## src/rtl/sys_bus.sv

```systemverilog
// sys_bus: address decoder and interconnect between the 6502 core and system memory.
// Decodes RAM, ROM and an I/O page, aligns read data with 1-cycle memories, owns the debug FIFO port.
module sys_bus #(
    parameter int         RAM_AW     = 14,
    parameter int         ROM_AW     = 15,
    parameter logic [7:0] IO_PAGE    = 8'h40,
    parameter int         FIFO_DEPTH = 8
) (
    input  logic              clk_i,
    input  logic              rst_i,
    input  logic [15:0]       addr_i,
    input  logic [7:0]        data_w_i,
    input  logic              we_i,
    output logic [7:0]        data_r_o,
    output logic              ram_we_o,
    output logic [RAM_AW-1:0] ram_addr_o,
    output logic [7:0]        ram_wdata_o,
    input  logic [7:0]        ram_rdata_i,
    output logic [ROM_AW-1:0] rom_addr_o,
    input  logic [7:0]        rom_rdata_i,
    output logic [7:0]        dport_out_o,
    output logic              dport_write_o,
    input  logic              dport_ready_i,
    output logic              done_o
);
    localparam int          PW       = $clog2(FIFO_DEPTH);
    localparam logic [16:0] ROM_BASE = 17'h10000 - (17'd1 << ROM_AW);
    localparam logic [16:0] RAM_TOP  = 17'd1 << RAM_AW;
    localparam logic [4:0]  DEPTH5   = 5'(FIFO_DEPTH);

    localparam logic [1:0] REGION_NONE = 2'd0;
    localparam logic [1:0] REGION_RAM  = 2'd1;
    localparam logic [1:0] REGION_ROM  = 2'd2;
    localparam logic [1:0] REGION_IO   = 2'd3;

    logic          romHit, ioHit, ramHit, ioWe;
    logic          pushReq, pop, pushOk, drop, empty, full;
    logic          doneSet, dropsClr;
    logic [1:0]    region_d, region_q;
    logic [7:0]    ioRdata_d, ioRdata_q;
    logic [4:0]    count_d, count_q;
    logic [PW-1:0] rdPtr_q, wrPtr_q;
    logic [7:0]    lastData_q, drops_q;
    logic          done_q;
    logic [7:0]    mem [FIFO_DEPTH];

    // ROM wins over IO, IO over RAM, so overlapping parameter choices stay well defined
    assign romHit = ({1'b0, addr_i} >= ROM_BASE);
    assign ioHit  = !romHit && (addr_i[15:8] == IO_PAGE);
    assign ramHit = !romHit && !ioHit && ({1'b0, addr_i} < RAM_TOP);
    assign ioWe   = we_i && ioHit;

    assign ram_we_o    = we_i && ramHit;
    assign ram_addr_o  = addr_i[RAM_AW-1:0];
    assign ram_wdata_o = data_w_i;
    assign rom_addr_o  = addr_i[ROM_AW-1:0];

    assign empty    = (count_q == 5'd0);
    assign full     = (count_q == DEPTH5);
    assign pop      = dport_write_o && dport_ready_i;
    assign pushReq  = ioWe && (addr_i[7:0] == 8'h00);
    assign pushOk   = pushReq && (!full || pop);
    assign drop     = pushReq && full && !pop;
    assign doneSet  = ioWe && (addr_i[7:0] == 8'h02);
    assign dropsClr = ioWe && (addr_i[7:0] == 8'h03);
    assign count_d  = count_q + {4'b0, pushOk} - {4'b0, pop};

    assign dport_write_o = !empty;
    assign dport_out_o   = mem[rdPtr_q];
    assign done_o        = done_q;

    always_comb begin
        region_d = REGION_NONE;
        if (romHit) begin
            region_d = REGION_ROM;
        end else if (ioHit) begin
            region_d = REGION_IO;
        end else if (ramHit) begin
            region_d = REGION_RAM;
        end
    end

    always_comb begin
        ioRdata_d = 8'h00;
        case (addr_i[7:0])
            8'h00:   ioRdata_d = lastData_q;
            8'h01:   ioRdata_d = {done_q, full, empty, count_q};
            8'h02:   ioRdata_d = {7'b0, done_q};
            8'h03:   ioRdata_d = drops_q;
            default: ioRdata_d = 8'h00;
        endcase
    end

    // RAM/ROM data already arrives one cycle late, so only the region select needs delaying
    always_comb begin
        data_r_o = 8'h00;
        case (region_q)
            REGION_RAM: data_r_o = ram_rdata_i;
            REGION_ROM: data_r_o = rom_rdata_i;
            REGION_IO:  data_r_o = ioRdata_q;
            default:    data_r_o = 8'h00;
        endcase
    end

    always_ff @(posedge clk_i or posedge rst_i) begin
        if (rst_i) begin
            region_q   <= REGION_NONE;
            ioRdata_q  <= 8'h00;
            count_q    <= 5'd0;
            rdPtr_q    <= '0;
            wrPtr_q    <= '0;
            lastData_q <= 8'h00;
            drops_q    <= 8'h00;
            done_q     <= 1'b0;
        end else begin
            region_q  <= region_d;
            ioRdata_q <= ioRdata_d;
            count_q   <= count_d;
            if (pop) begin
                rdPtr_q <= rdPtr_q + PW'(1);
            end
            if (pushOk) begin
                wrPtr_q    <= wrPtr_q + PW'(1);
                lastData_q <= data_w_i;
            end
            if (doneSet) begin
                done_q <= 1'b1;
            end
            if (dropsClr) begin
                drops_q <= 8'h00;
            end else if (drop && (drops_q != 8'hFF)) begin
                drops_q <= drops_q + 8'd1;
            end
        end
    end

    // Storage has no reset: stale bytes are hidden because the cleared count drops dport_write
    always_ff @(posedge clk_i) begin
        if (pushOk) begin
            mem[wrPtr_q] <= data_w_i;
        end
    end
endmodule
```

## config.mk

```make
export PLATFORM = asap7
export DESIGN_NAME = sys_bus
export DESIGN_NICKNAME = d
export VERILOG_FILES = /design/src/rtl/sys_bus.sv
export SDC_FILE = /design/constraint.sdc
export NUM_CORES = 1
export LEC_CHECK = 0
export ABC_AREA = 1
export BUFFER_PORTS_ARGS = -buffer_cell BUFx2_ASAP7_75t_R
export CAP_MARGIN = 20
export CORE_ASPECT_RATIO = 2
export CORE_MARGIN = 1.2
export CORE_UTILIZATION = 48
export CORNER = BC
export DETAILED_ROUTE_END_ITERATION = 16
export HOLD_SLACK_MARGIN = 8.0
export PLACE_DENSITY_LB_ADDON = 0.3
export SLEW_MARGIN = 20
export SYNTH_ARGS = -nofsm -noshare
export SYNTH_HDL_FRONTEND = slang
export SYNTH_SLANG_ARGS = --single-unit
export TNS_END_PERCENT = 30
```

## constraint.sdc

```tcl
# times in ps, capacitances in fF
create_clock -name clk_i -period 395 [get_ports clk_i]
set_input_delay 39.5 -clock clk_i [delete_from_list [all_inputs] [get_ports clk_i]]
set_output_delay 39.5 -clock clk_i [all_outputs]
set_load 1 [all_outputs]
```

==> metrics, run 1 <==
Synthesis Warnings 1; Fillers roughly 950; first-pass GRT wire length 3129 um; reg-to-reg startpoint count_q[2]$_DFF_PP0_; DRC violations left 0; Mean Syn Cell Area 0.1245 um2; worst hold slack about 14 ps; # port buffers 99; Crit path required time roughly 360 ps; die width between 10 and 15 um; R2R Path End wrPtr_q[2]$_DFFE_PP0P_; Final Cycle Share between 70% and 80%; Placement Rows 69; Post-DP Area roughly 94 um2; hold path depth 3; Worst Path Max Fanout 35; ANT cells 0; CTS Buf Count 9; reg-to-reg setup timing slack between 90 and 100 ps; Final Non-Filler Cells 930; most frequent cells in the layout AO21x1, BUFx2, NAND2x1, OR4x1, DFFHQNx1; DR vias/cell between 6 and 7; Cells after Synth about 700; starting density of the core between 40% and 50%; Layout Nets around 830; H-tree depth 3; dpl ws approximately 100 ps; Clock Tree Root BUFx4; WL final between 2000 and 2500 um; mapped cell area around 87 um2; largest net degree at the start of global routing 42; Rel. slew slack about 65%; Max Root-Sink Buffers 2; Reg clk slew, reported paths 23 ps; Cell Pwr Density between 10,000 and 15,000 mW/mm2; post-CTS sizing 0; Routed Antenna Nets 0; area growth from synthesis to layout 12.20%; # setup viols final 0; die area about 250 um2; clk sink count between 100 and 150; overall via count from detail_route about 6,400; Final Critical Period about 300 ps; Synth area leaders DFFHQNx1, AO21x1, DFFASRHQNx1, NAND2x1, OR4x1; FF+latch count, synth slightly above 100; register area share after synthesis 38.22%; Max Clk Rate 3.270 GHz; CTS tree done; I/O pins 100; status completed; cell taking the most area after synthesis DFFHQNx1; Final WS setup about 90 ps; Layout Skew between 4 and 5 ps; worst skew pair latency ~51 ps; Cell variety after synth 34; initial drt markers approximately 220; Hold EP lastData_q[0]$_DFFE_PP0P_; total global routing overflow 0; critical path capture point type output port; worst r2r path cells 7; GP Congestion between 0.5 and 0.6; wire per inst approximately 2.2 um; setup_tns 0 ps; max cap viols 0; worst hold-check path type primary input to flip-flop; startpoint class of the critical path flip-flop; core footprint ~180 um2; Slew Limit Fails 0; final core utilization between 50% and 60%; drt first pass iters 4; die span in y 21.39 um; Post-Layout Inst Area between 90 and 100 um2; Tot Pwr ~1.1 mW; DP HPWL 1497 um; Hold Violations, Final 0; RSZ-0062 raised after global routing no; Tot GR Track Use between 9 and 10%; Hold Startpoint data_w_i[0]; Slew @ Worst Pin approximately 110 ps; vias in the first global route a little over 6,000; most common cell after layout, fill and taps aside AO21x1; VDD IR-drop max between 3 and 4 mV; Worst Path Class, Setup flip-flop to output port; share of layout cells above drive strength 1 22.85%; Leak between 50 and 60 nW; Worst Path Arrival between 200 and 300 ps; Yosys top cell area share a little over a fifth; placed instance count ~900
==> kinds of logic (layout without fill, tap and decap cells) <==
family,count (synthesis),after routing,synth area share (%)
compound gates,206,206,22.62
fa+ha+maj,1,1,0.2359
simple gates,230,230,25.87
xor+xnor,14,14,2.595
other cells,1,38,0.05056
buf+inv,141,201,10.41
flops,102,102,38.22
==> metal layers <==
metal	vias to the layer above	track usage (%)	wire, um
M5	0	2.989	65
M6	0	0	0
M2	3449	17.43	585
M1	2459	-	-
M3	413	23.48	1177
M4	36	2.561	217
M7	-	0	0
==> timing repair <==
action,in CTS,in global routing
endpoints found under the hold margin,10,6
hold buffers,12,2
setup buffers,0,0
==> area by class of cell <==
| cell class | count | area, um2 | area share, % |
|---|---|---|---|
| clock buffers | 11 | 1.327 | 1.367 |
| clock inverters | 5 | 0.4811 | 0.4956 |
| inverters | 62 | 2.741 | 2.824 |
| multi-input cells | 451 | 44.40 | 45.73 |
| flip-flops and latches | 102 | 33.07 | 34.06 |
| well taps | 138 | 4.024 | 4.145 |
| tie cells | 38 | 1.662 | 1.712 |
| repair buffers | 123 | 9.375 | 9.658 |
==> cell usage after synthesis, drive strengths merged <==
library cell	instances
AND3	4
AO22	8
AND2	11
NOR2	46
TIEHI	1
OAI22	1
NAND2	93
AO21	167
OR4	64
BUF	79
AND4	1
OAI21	12
OR3	1
XOR2	14
DFFHQN	64
AOI211	1
NOR3	2
OA21	2
AOI21	7
NAND3	5
AOI22	2
OR2	3
INV	62
FA	1
AO221	6
DFFASRHQN	38
==> registers in the layout, indices dropped and copies added, names as in the netlist <==
signal      flops
mem            64
lastData_q      8
rdPtr_q         3
ioRdata_q       8
done_o          1
count_q         5
wrPtr_q         3
drops_q         8
region_q        2
==> power breakdown <==
part	switching (mW)	total [mW]	internal [mW]	leakage (nW)
clock	0.139	0.232	0.0929	1.44
sequential	0.0327	0.409	0.376	12.2
combinational	0.253	0.507	0.254	40.4
total	0.425	1.15	0.722	54.1
==> worst max-delay path by stage <==
stage / startpoint / endpoint / cells after the start
4_1_cts: rdPtr_q[1]$_DFFE_PP0P_ / dport_out_o[4] / 7
3_5_place_dp: addr_i[14] / wrPtr_q[2]$_DFFE_PP0P_ / 9
2_1_floorplan: count_q[1]$_DFF_PP0_ / count_q[4]$_DFF_PP0_ / 11
5_1_grt: rdPtr_q[1]$_DFFE_PP0P_ / dport_out_o[4] / 7
3_3_place_gp: addr_i[14] / wrPtr_q[2]$_DFFE_PP0P_ / 9
6_report: rdPtr_q[0]$_DFFE_PP0P_ / dport_out_o[7] / 8
==> critical path: stages, from the launching register on <==
cell and delay, ps:
DFFASRHQNx1 42, BUFx3 35, INVx1 16, BUFx3 26, AO21x1 21, AO21x1 16
AO21x1 17, NAND2x1 11, BUFx2 15
(Power assumes the default switching activity.)
==> run 2, diff against run 1 <==
Settings changed: ABC_AREA 1 to 0.
Clock period 395 ps to 300 ps, I/O delays scaled along.
==> metrics, run 2 <==
Final Critical Period between 200 and 300 ps; max reg flops 64; startpoint class of the critical path flip-flop; most frequent cell after synthesis NAND2x1; worst r2r path cells 10; Mean Syn Cell Area 0.1317 um2; H-tree depth 3; wire per inst about 2 um; DR vias/cell 6.561; Tot GR Track Use roughly 8.5%; Post-Layout Inst Area about 92 um2; FFs w/ async S/R, synth a little under two fifths; Slew @ Worst Pin between 100 and 150 ps; Layout Skew slightly above 4 ps; CTS tree done; register area share after synthesis around two fifths; Rel. slew slack about two thirds; vias in the first global route ~5,400; VDD IR-drop max about 6.3 mV; compound-cell area share of the yosys netlist 21.80%; GP Congestion around 0.56; total global routing overflow 0; Hold Violations, Final 0; die width around 12 um; initial drt markers 98; Cells after Synth a little over 600; list of most frequent post-synthesis cells NAND2x1, OA21x2, BUFx2; simple-gate share of the synthesized area 23.29%; Crit path required time about 270 ps; core footprint between 150 and 200 um2; Cell variety after synth 34; Routed Antenna Nets 0; M3 Wirelength between 900 and 1000 um; setup_tns 0 ps; Adder-Cell Fraction of Synth Area 0.2495%; Hold EP region_q[0]$_DFF_PP0_; largest family of logic cells by synthesized area simple AND/OR/NAND/NOR gates; drt first pass iters 4; Leak about 57 nW; # setup viols final 0; post-CTS setup buffers 0; I/O pins 100; Worst Path Arrival between 200 and 250 ps; Clock Tree Root BUFx4; Reg clk slew, reported paths about 24 ps; FF+latch count, synth 102; CTS Buf Count 9; critical path capture point type output port; Hold Startpoint addr_i[14]; Placement Rows 67; Final Cycle Share between 90% and 100%; status completed; Max Clk Rate 3.615 GHz; first-pass GRT wire length 2639 um; R2R Path End count_q[4]$_DFF_PP0_; hold path depth 4; Max Root-Sink Buffers 2; Most flops, register mem; largest net degree at the start of global routing between 40 and 50; xor-xnor portion of the synthesized cell area approximately 2.4%; reg-to-reg startpoint count_q[0]$_DFF_PP0_; mapped cell area around 82 um2; Synthesis Warnings 1; Worst Path Max Fanout 40; Synth area leaders DFFHQNx1, DFFASRHQNx1, NAND2x1, OA21x2, BUFx2; RSZ-0062 raised after global routing no; overall via count from detail_route about 5,600; routed wl M4 roughly 87 um; Cell Pwr Density 16,020 mW/mm2; most common cell after layout, fill and taps aside BUFx2; # port buffers 99; die span in y 20.86 um; clk sink count around 100; ANT cells 0; Yosys top cell area share between 20% and 30%; Top FF cell, synth DFFHQNx1; area growth from synthesis to layout 12.07%; Slew Limit Fails 0; Worst Path Class, Setup flip-flop to output port; DP HPWL 1278 um; WL final approximately 1700 um; worst hold-check path type primary input to flip-flop; most frequent cells in the layout BUFx2, NAND2x1, OA21x2, DFFHQNx1, INVx1; wl on M2 between 500 and 600 um; Layout Nets ~760; share of layout cells above drive strength 1 between 40 and 50%; die area approximately 240 um2; reg-to-reg setup timing slack 38 ps; max cap viols 0; DRC violations left 0; worst skew pair latency 51 ps; starting density of the core roughly half; Post-DP Area 88.33 um2; cell taking the most area after synthesis DFFHQNx1
## run 2: cell types whose count changed after synthesis, moves of 10 or more
cell,change
NAND2x1,+13
OA21x2,+81
NOR2x1,-25
OR3x1,+20
XNOR2x2,+10
AO21x1,-144
OR5x1,+11
OA211x2,+29
INVx1,-15
OR4x1,-58
XOR2x2,-12
OR2x2,+13
## run 2: worst max path at each step
stage | from | to | slack (ps)
after global placement | addr_i[7] | count_q[4]$_DFF_PP0_ | 44
after detailed placement | addr_i[7] | count_q[4]$_DFF_PP0_ | 40
after CTS | rdPtr_q[0]$_DFFE_PP0P_ | dport_out_o[0] | 25
after global routing | rdPtr_q[0]$_DFFE_PP0P_ | dport_out_o[1] | 16
after floorplan | count_q[1]$_DFF_PP0_ | count_q[4]$_DFF_PP0_ | 31
final | rdPtr_q[0]$_DFFE_PP0P_ | dport_out_o[6] | 23
## run 2: worst max-delay path, stage by stage, from the launching register on
cell         delay [ps]
DFFASRHQNx1          50
BUFx3                45
NAND2x1              10
OA211x2              30
OR3x1                21
OA21x2               14
BUFx2                14
## run 2: report_power, final
part / internal, mW / switching [mW] / leakage, nW / total, mW
Sequential: 0.504 / 0.0266 / 12.4 / 0.530
Clock: 0.176 / 0.186 / 1.96 / 0.362
Combinational: 0.303 / 0.274 / 42.6 / 0.577
Total: 0.982 / 0.487 / 56.9 / 1.47
## run 2: through the flow
step | std cells | total power [mW] | hold WS [ps] | util, % | setup slack, ps
final | 851 | 1.469 | 11.61 | 55.21 | 23.38
after detailed placement | 823 | 1.124 | 42.21 | 53.19 | 40.27
after global placement | 823 | 1.119 | 40.74 | 53.19 | 44.03
after CTS | 851 | 1.473 | 9.469 | 55.21 | 25.20
after global routing | 851 | 1.509 | 9.634 | 55.21 | 16.42
after floorplan | 658 | 1.013 | 34.09 | - | 31.06
## run 2: cell families (layout without fill, tap and decap cells)
logic type,Yosys count,in the layout
buffers and inverters,130,189
AND/OR/NAND/NOR,209,209
XOR/XNOR,12,12
flip-flops,102,102
AO/OA/AOI/OAI,166,166
other,1,38
adder cells (fa/ha/maj),1,1
## run 2: routing by layer
metal / GRT usage, % / share of wire [%]
M7: 0 / 0
M6: 0 / 0
M5: 4.039 / 7.6
M4: 1.804 / 5.2
M3: 20.01 / 57
M2: 14.81 / 30
## run 2: repair_timing
| action | in CTS | in global routing |
|---|---|---|
| endpoints found under the hold margin | 92 | 0 |
| resized for setup | 0 | 0 |
| hold buffers | 12 | 0 |
## run 2: layout make-up
class | count | area [um2]
clock buffers | 12 | 1.866
clock inverters | 4 | 0.6124
fillers | 903 | 74.39
inverters | 45 | 1.968
multi-input cells | 388 | 39.02
flip-flops and latches | 102 | 33.07
well taps | 134 | 3.907
tie cells | 38 | 1.662
repair buffers | 128 | 9.579
==> run 3, diff against run 2 <==
Settings changed: CORE_UTILIZATION 48 to 58, PLACE_DENSITY set to 0.83, PLACE_DENSITY_LB_ADDON 0.3 to unset, SLEW_MARGIN 20 to unset.
==> metrics, run 3 (synthesized netlist as in run 2, its figures left out) <==
Clock Tree Root BUFx4; drt first pass iters 3; I/O pins 100; post-CTS sizing 0; Slew @ Worst Pin 121.5 ps; WL final approximately 1600 um; most frequent cells in the layout BUFx2, NAND2x1, OA21x2, DFFHQNx1, INVx1; max cap viols 0; die span in y ~19 um; CTS tree done; first-pass GRT wire length around 2500 um; Worst Path Class, Setup flip-flop to output port; Placement Rows 61; wire per inst between 1.5 and 2 um; ANT cells 0; die area between 200 and 250 um2; vias in the first global route 5,150; Flop pwr share a little under two fifths; # port buffers 99; Routed Antenna Nets 0; Reg clk slew, reported paths ~23 ps; worst hold slack ~10 ps; Max Root-Sink Buffers 2; Max Clk Rate ~3.6 GHz; largest net degree at the start of global routing 40; Sw Ratio 35.07%; worst hold-check path type primary input to flip-flop; Fillers 727; clk sink count about 100; Post-Layout Inst Area between 90 and 100 um2; RSZ-0062 raised after global routing no; Layout Nets between 700 and 800; share of layout cells above drive strength 1 a little over two fifths; Tot GR Track Use roughly a tenth; starting density of the core about three fifths; status completed; # setup viols final 0; multi-input logic area 39.02 um2; H-tree depth 3; Cell Pwr Density 15,350 mW/mm2; reg-to-reg setup timing slack 37 ps; Final Cycle Share about 93%; worst r2r path cells 10; Worst Path Arrival 250 ps; area growth from synthesis to layout 11.16%; internal power 906.3 uW; critical path capture point type output port; Most flops, register mem; DP HPWL around 1200 um; total global routing overflow 0; Rel. slew slack 62.05%; post-CTS setup buffers 0; most common cell after layout, fill and taps aside BUFx2; P_sw a little under 500 uW; overall via count from detail_route 5,608; Reg area approximately 33 um2; Crit path required time ~270 ps; Tot Pwr between 1 and 1.5 mW; DR vias/cell about 6.7; VDD IR-drop max 4.529 mV; Slew Limit Fails 0; Clk pwr share about a fifth; startpoint class of the critical path flip-flop; Post-DP Area about 90 um2; Layout Skew approximately 3.8 ps; DRC violations left 0; GP Congestion between 0.5 and 0.6; initial drt markers around 130; worst skew pair latency roughly 50 ps; Worst Path Max Fanout 18; Leak 56.26 nW; Logic pwr share around 40%; die width 10.80 um; final core utilization about two thirds; Hold Violations, Final 0; setup_tns 0 ps; hold path depth 4; max reg flops 64; CTS Buf Count 9; Final Critical Period about 280 ps; core footprint between 100 and 150 um2
run 3: cell count changes in the layout (fill, tap and decap cells not counted), sizes merged:
cell	before	now
INV	48	49
CKINVDC	1	2
BUF	140	137
run 3: final cells by class:
cell class              count  area share [%]
multi-input cells         388           42.91
flip-flops and latches    102           36.36
repair buffers            127           10.50
well taps                 122           3.912
inverters                  45           2.165
tie cells                  38           1.828
clock inverters             6           1.186
clock buffers              10           1.138
run 3: path summary, 6_finish.rpt:
| check | start | endpoint |
|---|---|---|
| worst max-delay path | rdPtr_q[1]$_DFFE_PP0P_ | dport_out_o[6] |
| worst min-delay path | we_i | done_o$_DFFE_PP0P_ |
| worst max register to register | count_q[4]$_DFF_PP0_ | count_q[4]$_DFF_PP0_ |
| worst min register to register | done_o$_DFFE_PP0P_ | done_o$_DFFE_PP0P_ |
| max in group asynchronous | rst_i | wrPtr_q[2]$_DFFE_PP0P_ |
| min in group asynchronous | rst_i | drops_q[5]$_DFFE_PP0P_ |
run 3: per-layer routing:
metal / routed length, um / track usage [%] / up-vias
M1: - / - / 2179
M2: 497 / 16.85 / 3070
M3: 925 / 22.87 / 283
M4: 96 / 2.495 / 76
M5: 80 / 3.386 / 0
M6: 0 / 0 / 0
M7: 0 / 0 / -
run 3: per-stage QoR:
stage	std cells	setup WS, ps
2_1_floorplan	658	31.06
3_3_place_gp	810	45.73
3_5_place_dp	810	40.11
4_1_cts	837	21.57
5_1_grt	838	13.10
6_report	838	20.35
run 3: timing repair:
item / in CTS / in global routing
endpoints found under the hold margin: 93 / 1
setup endpoints to repair: 0 / 0
hold buffers: 11 / 1
run 3: critical path: stages, from the launching register on:
cell and delay, ps:
DFFASRHQNx1 45, INVx1 48, OA211x2 52, OR3x1 22
OA21x2 14, BUFx2 14
run 3: power by group through the flow:
stage,logic [mW],clock network [mW],registers (mW)
6_report,0.571,0.292,0.533
5_1_grt,0.597,0.307,0.535
4_1_cts,0.573,0.293,0.532
3_5_place_dp,0.569,0,0.552
3_3_place_gp,0.565,0,0.550
2_1_floorplan,0.461,0,0.551
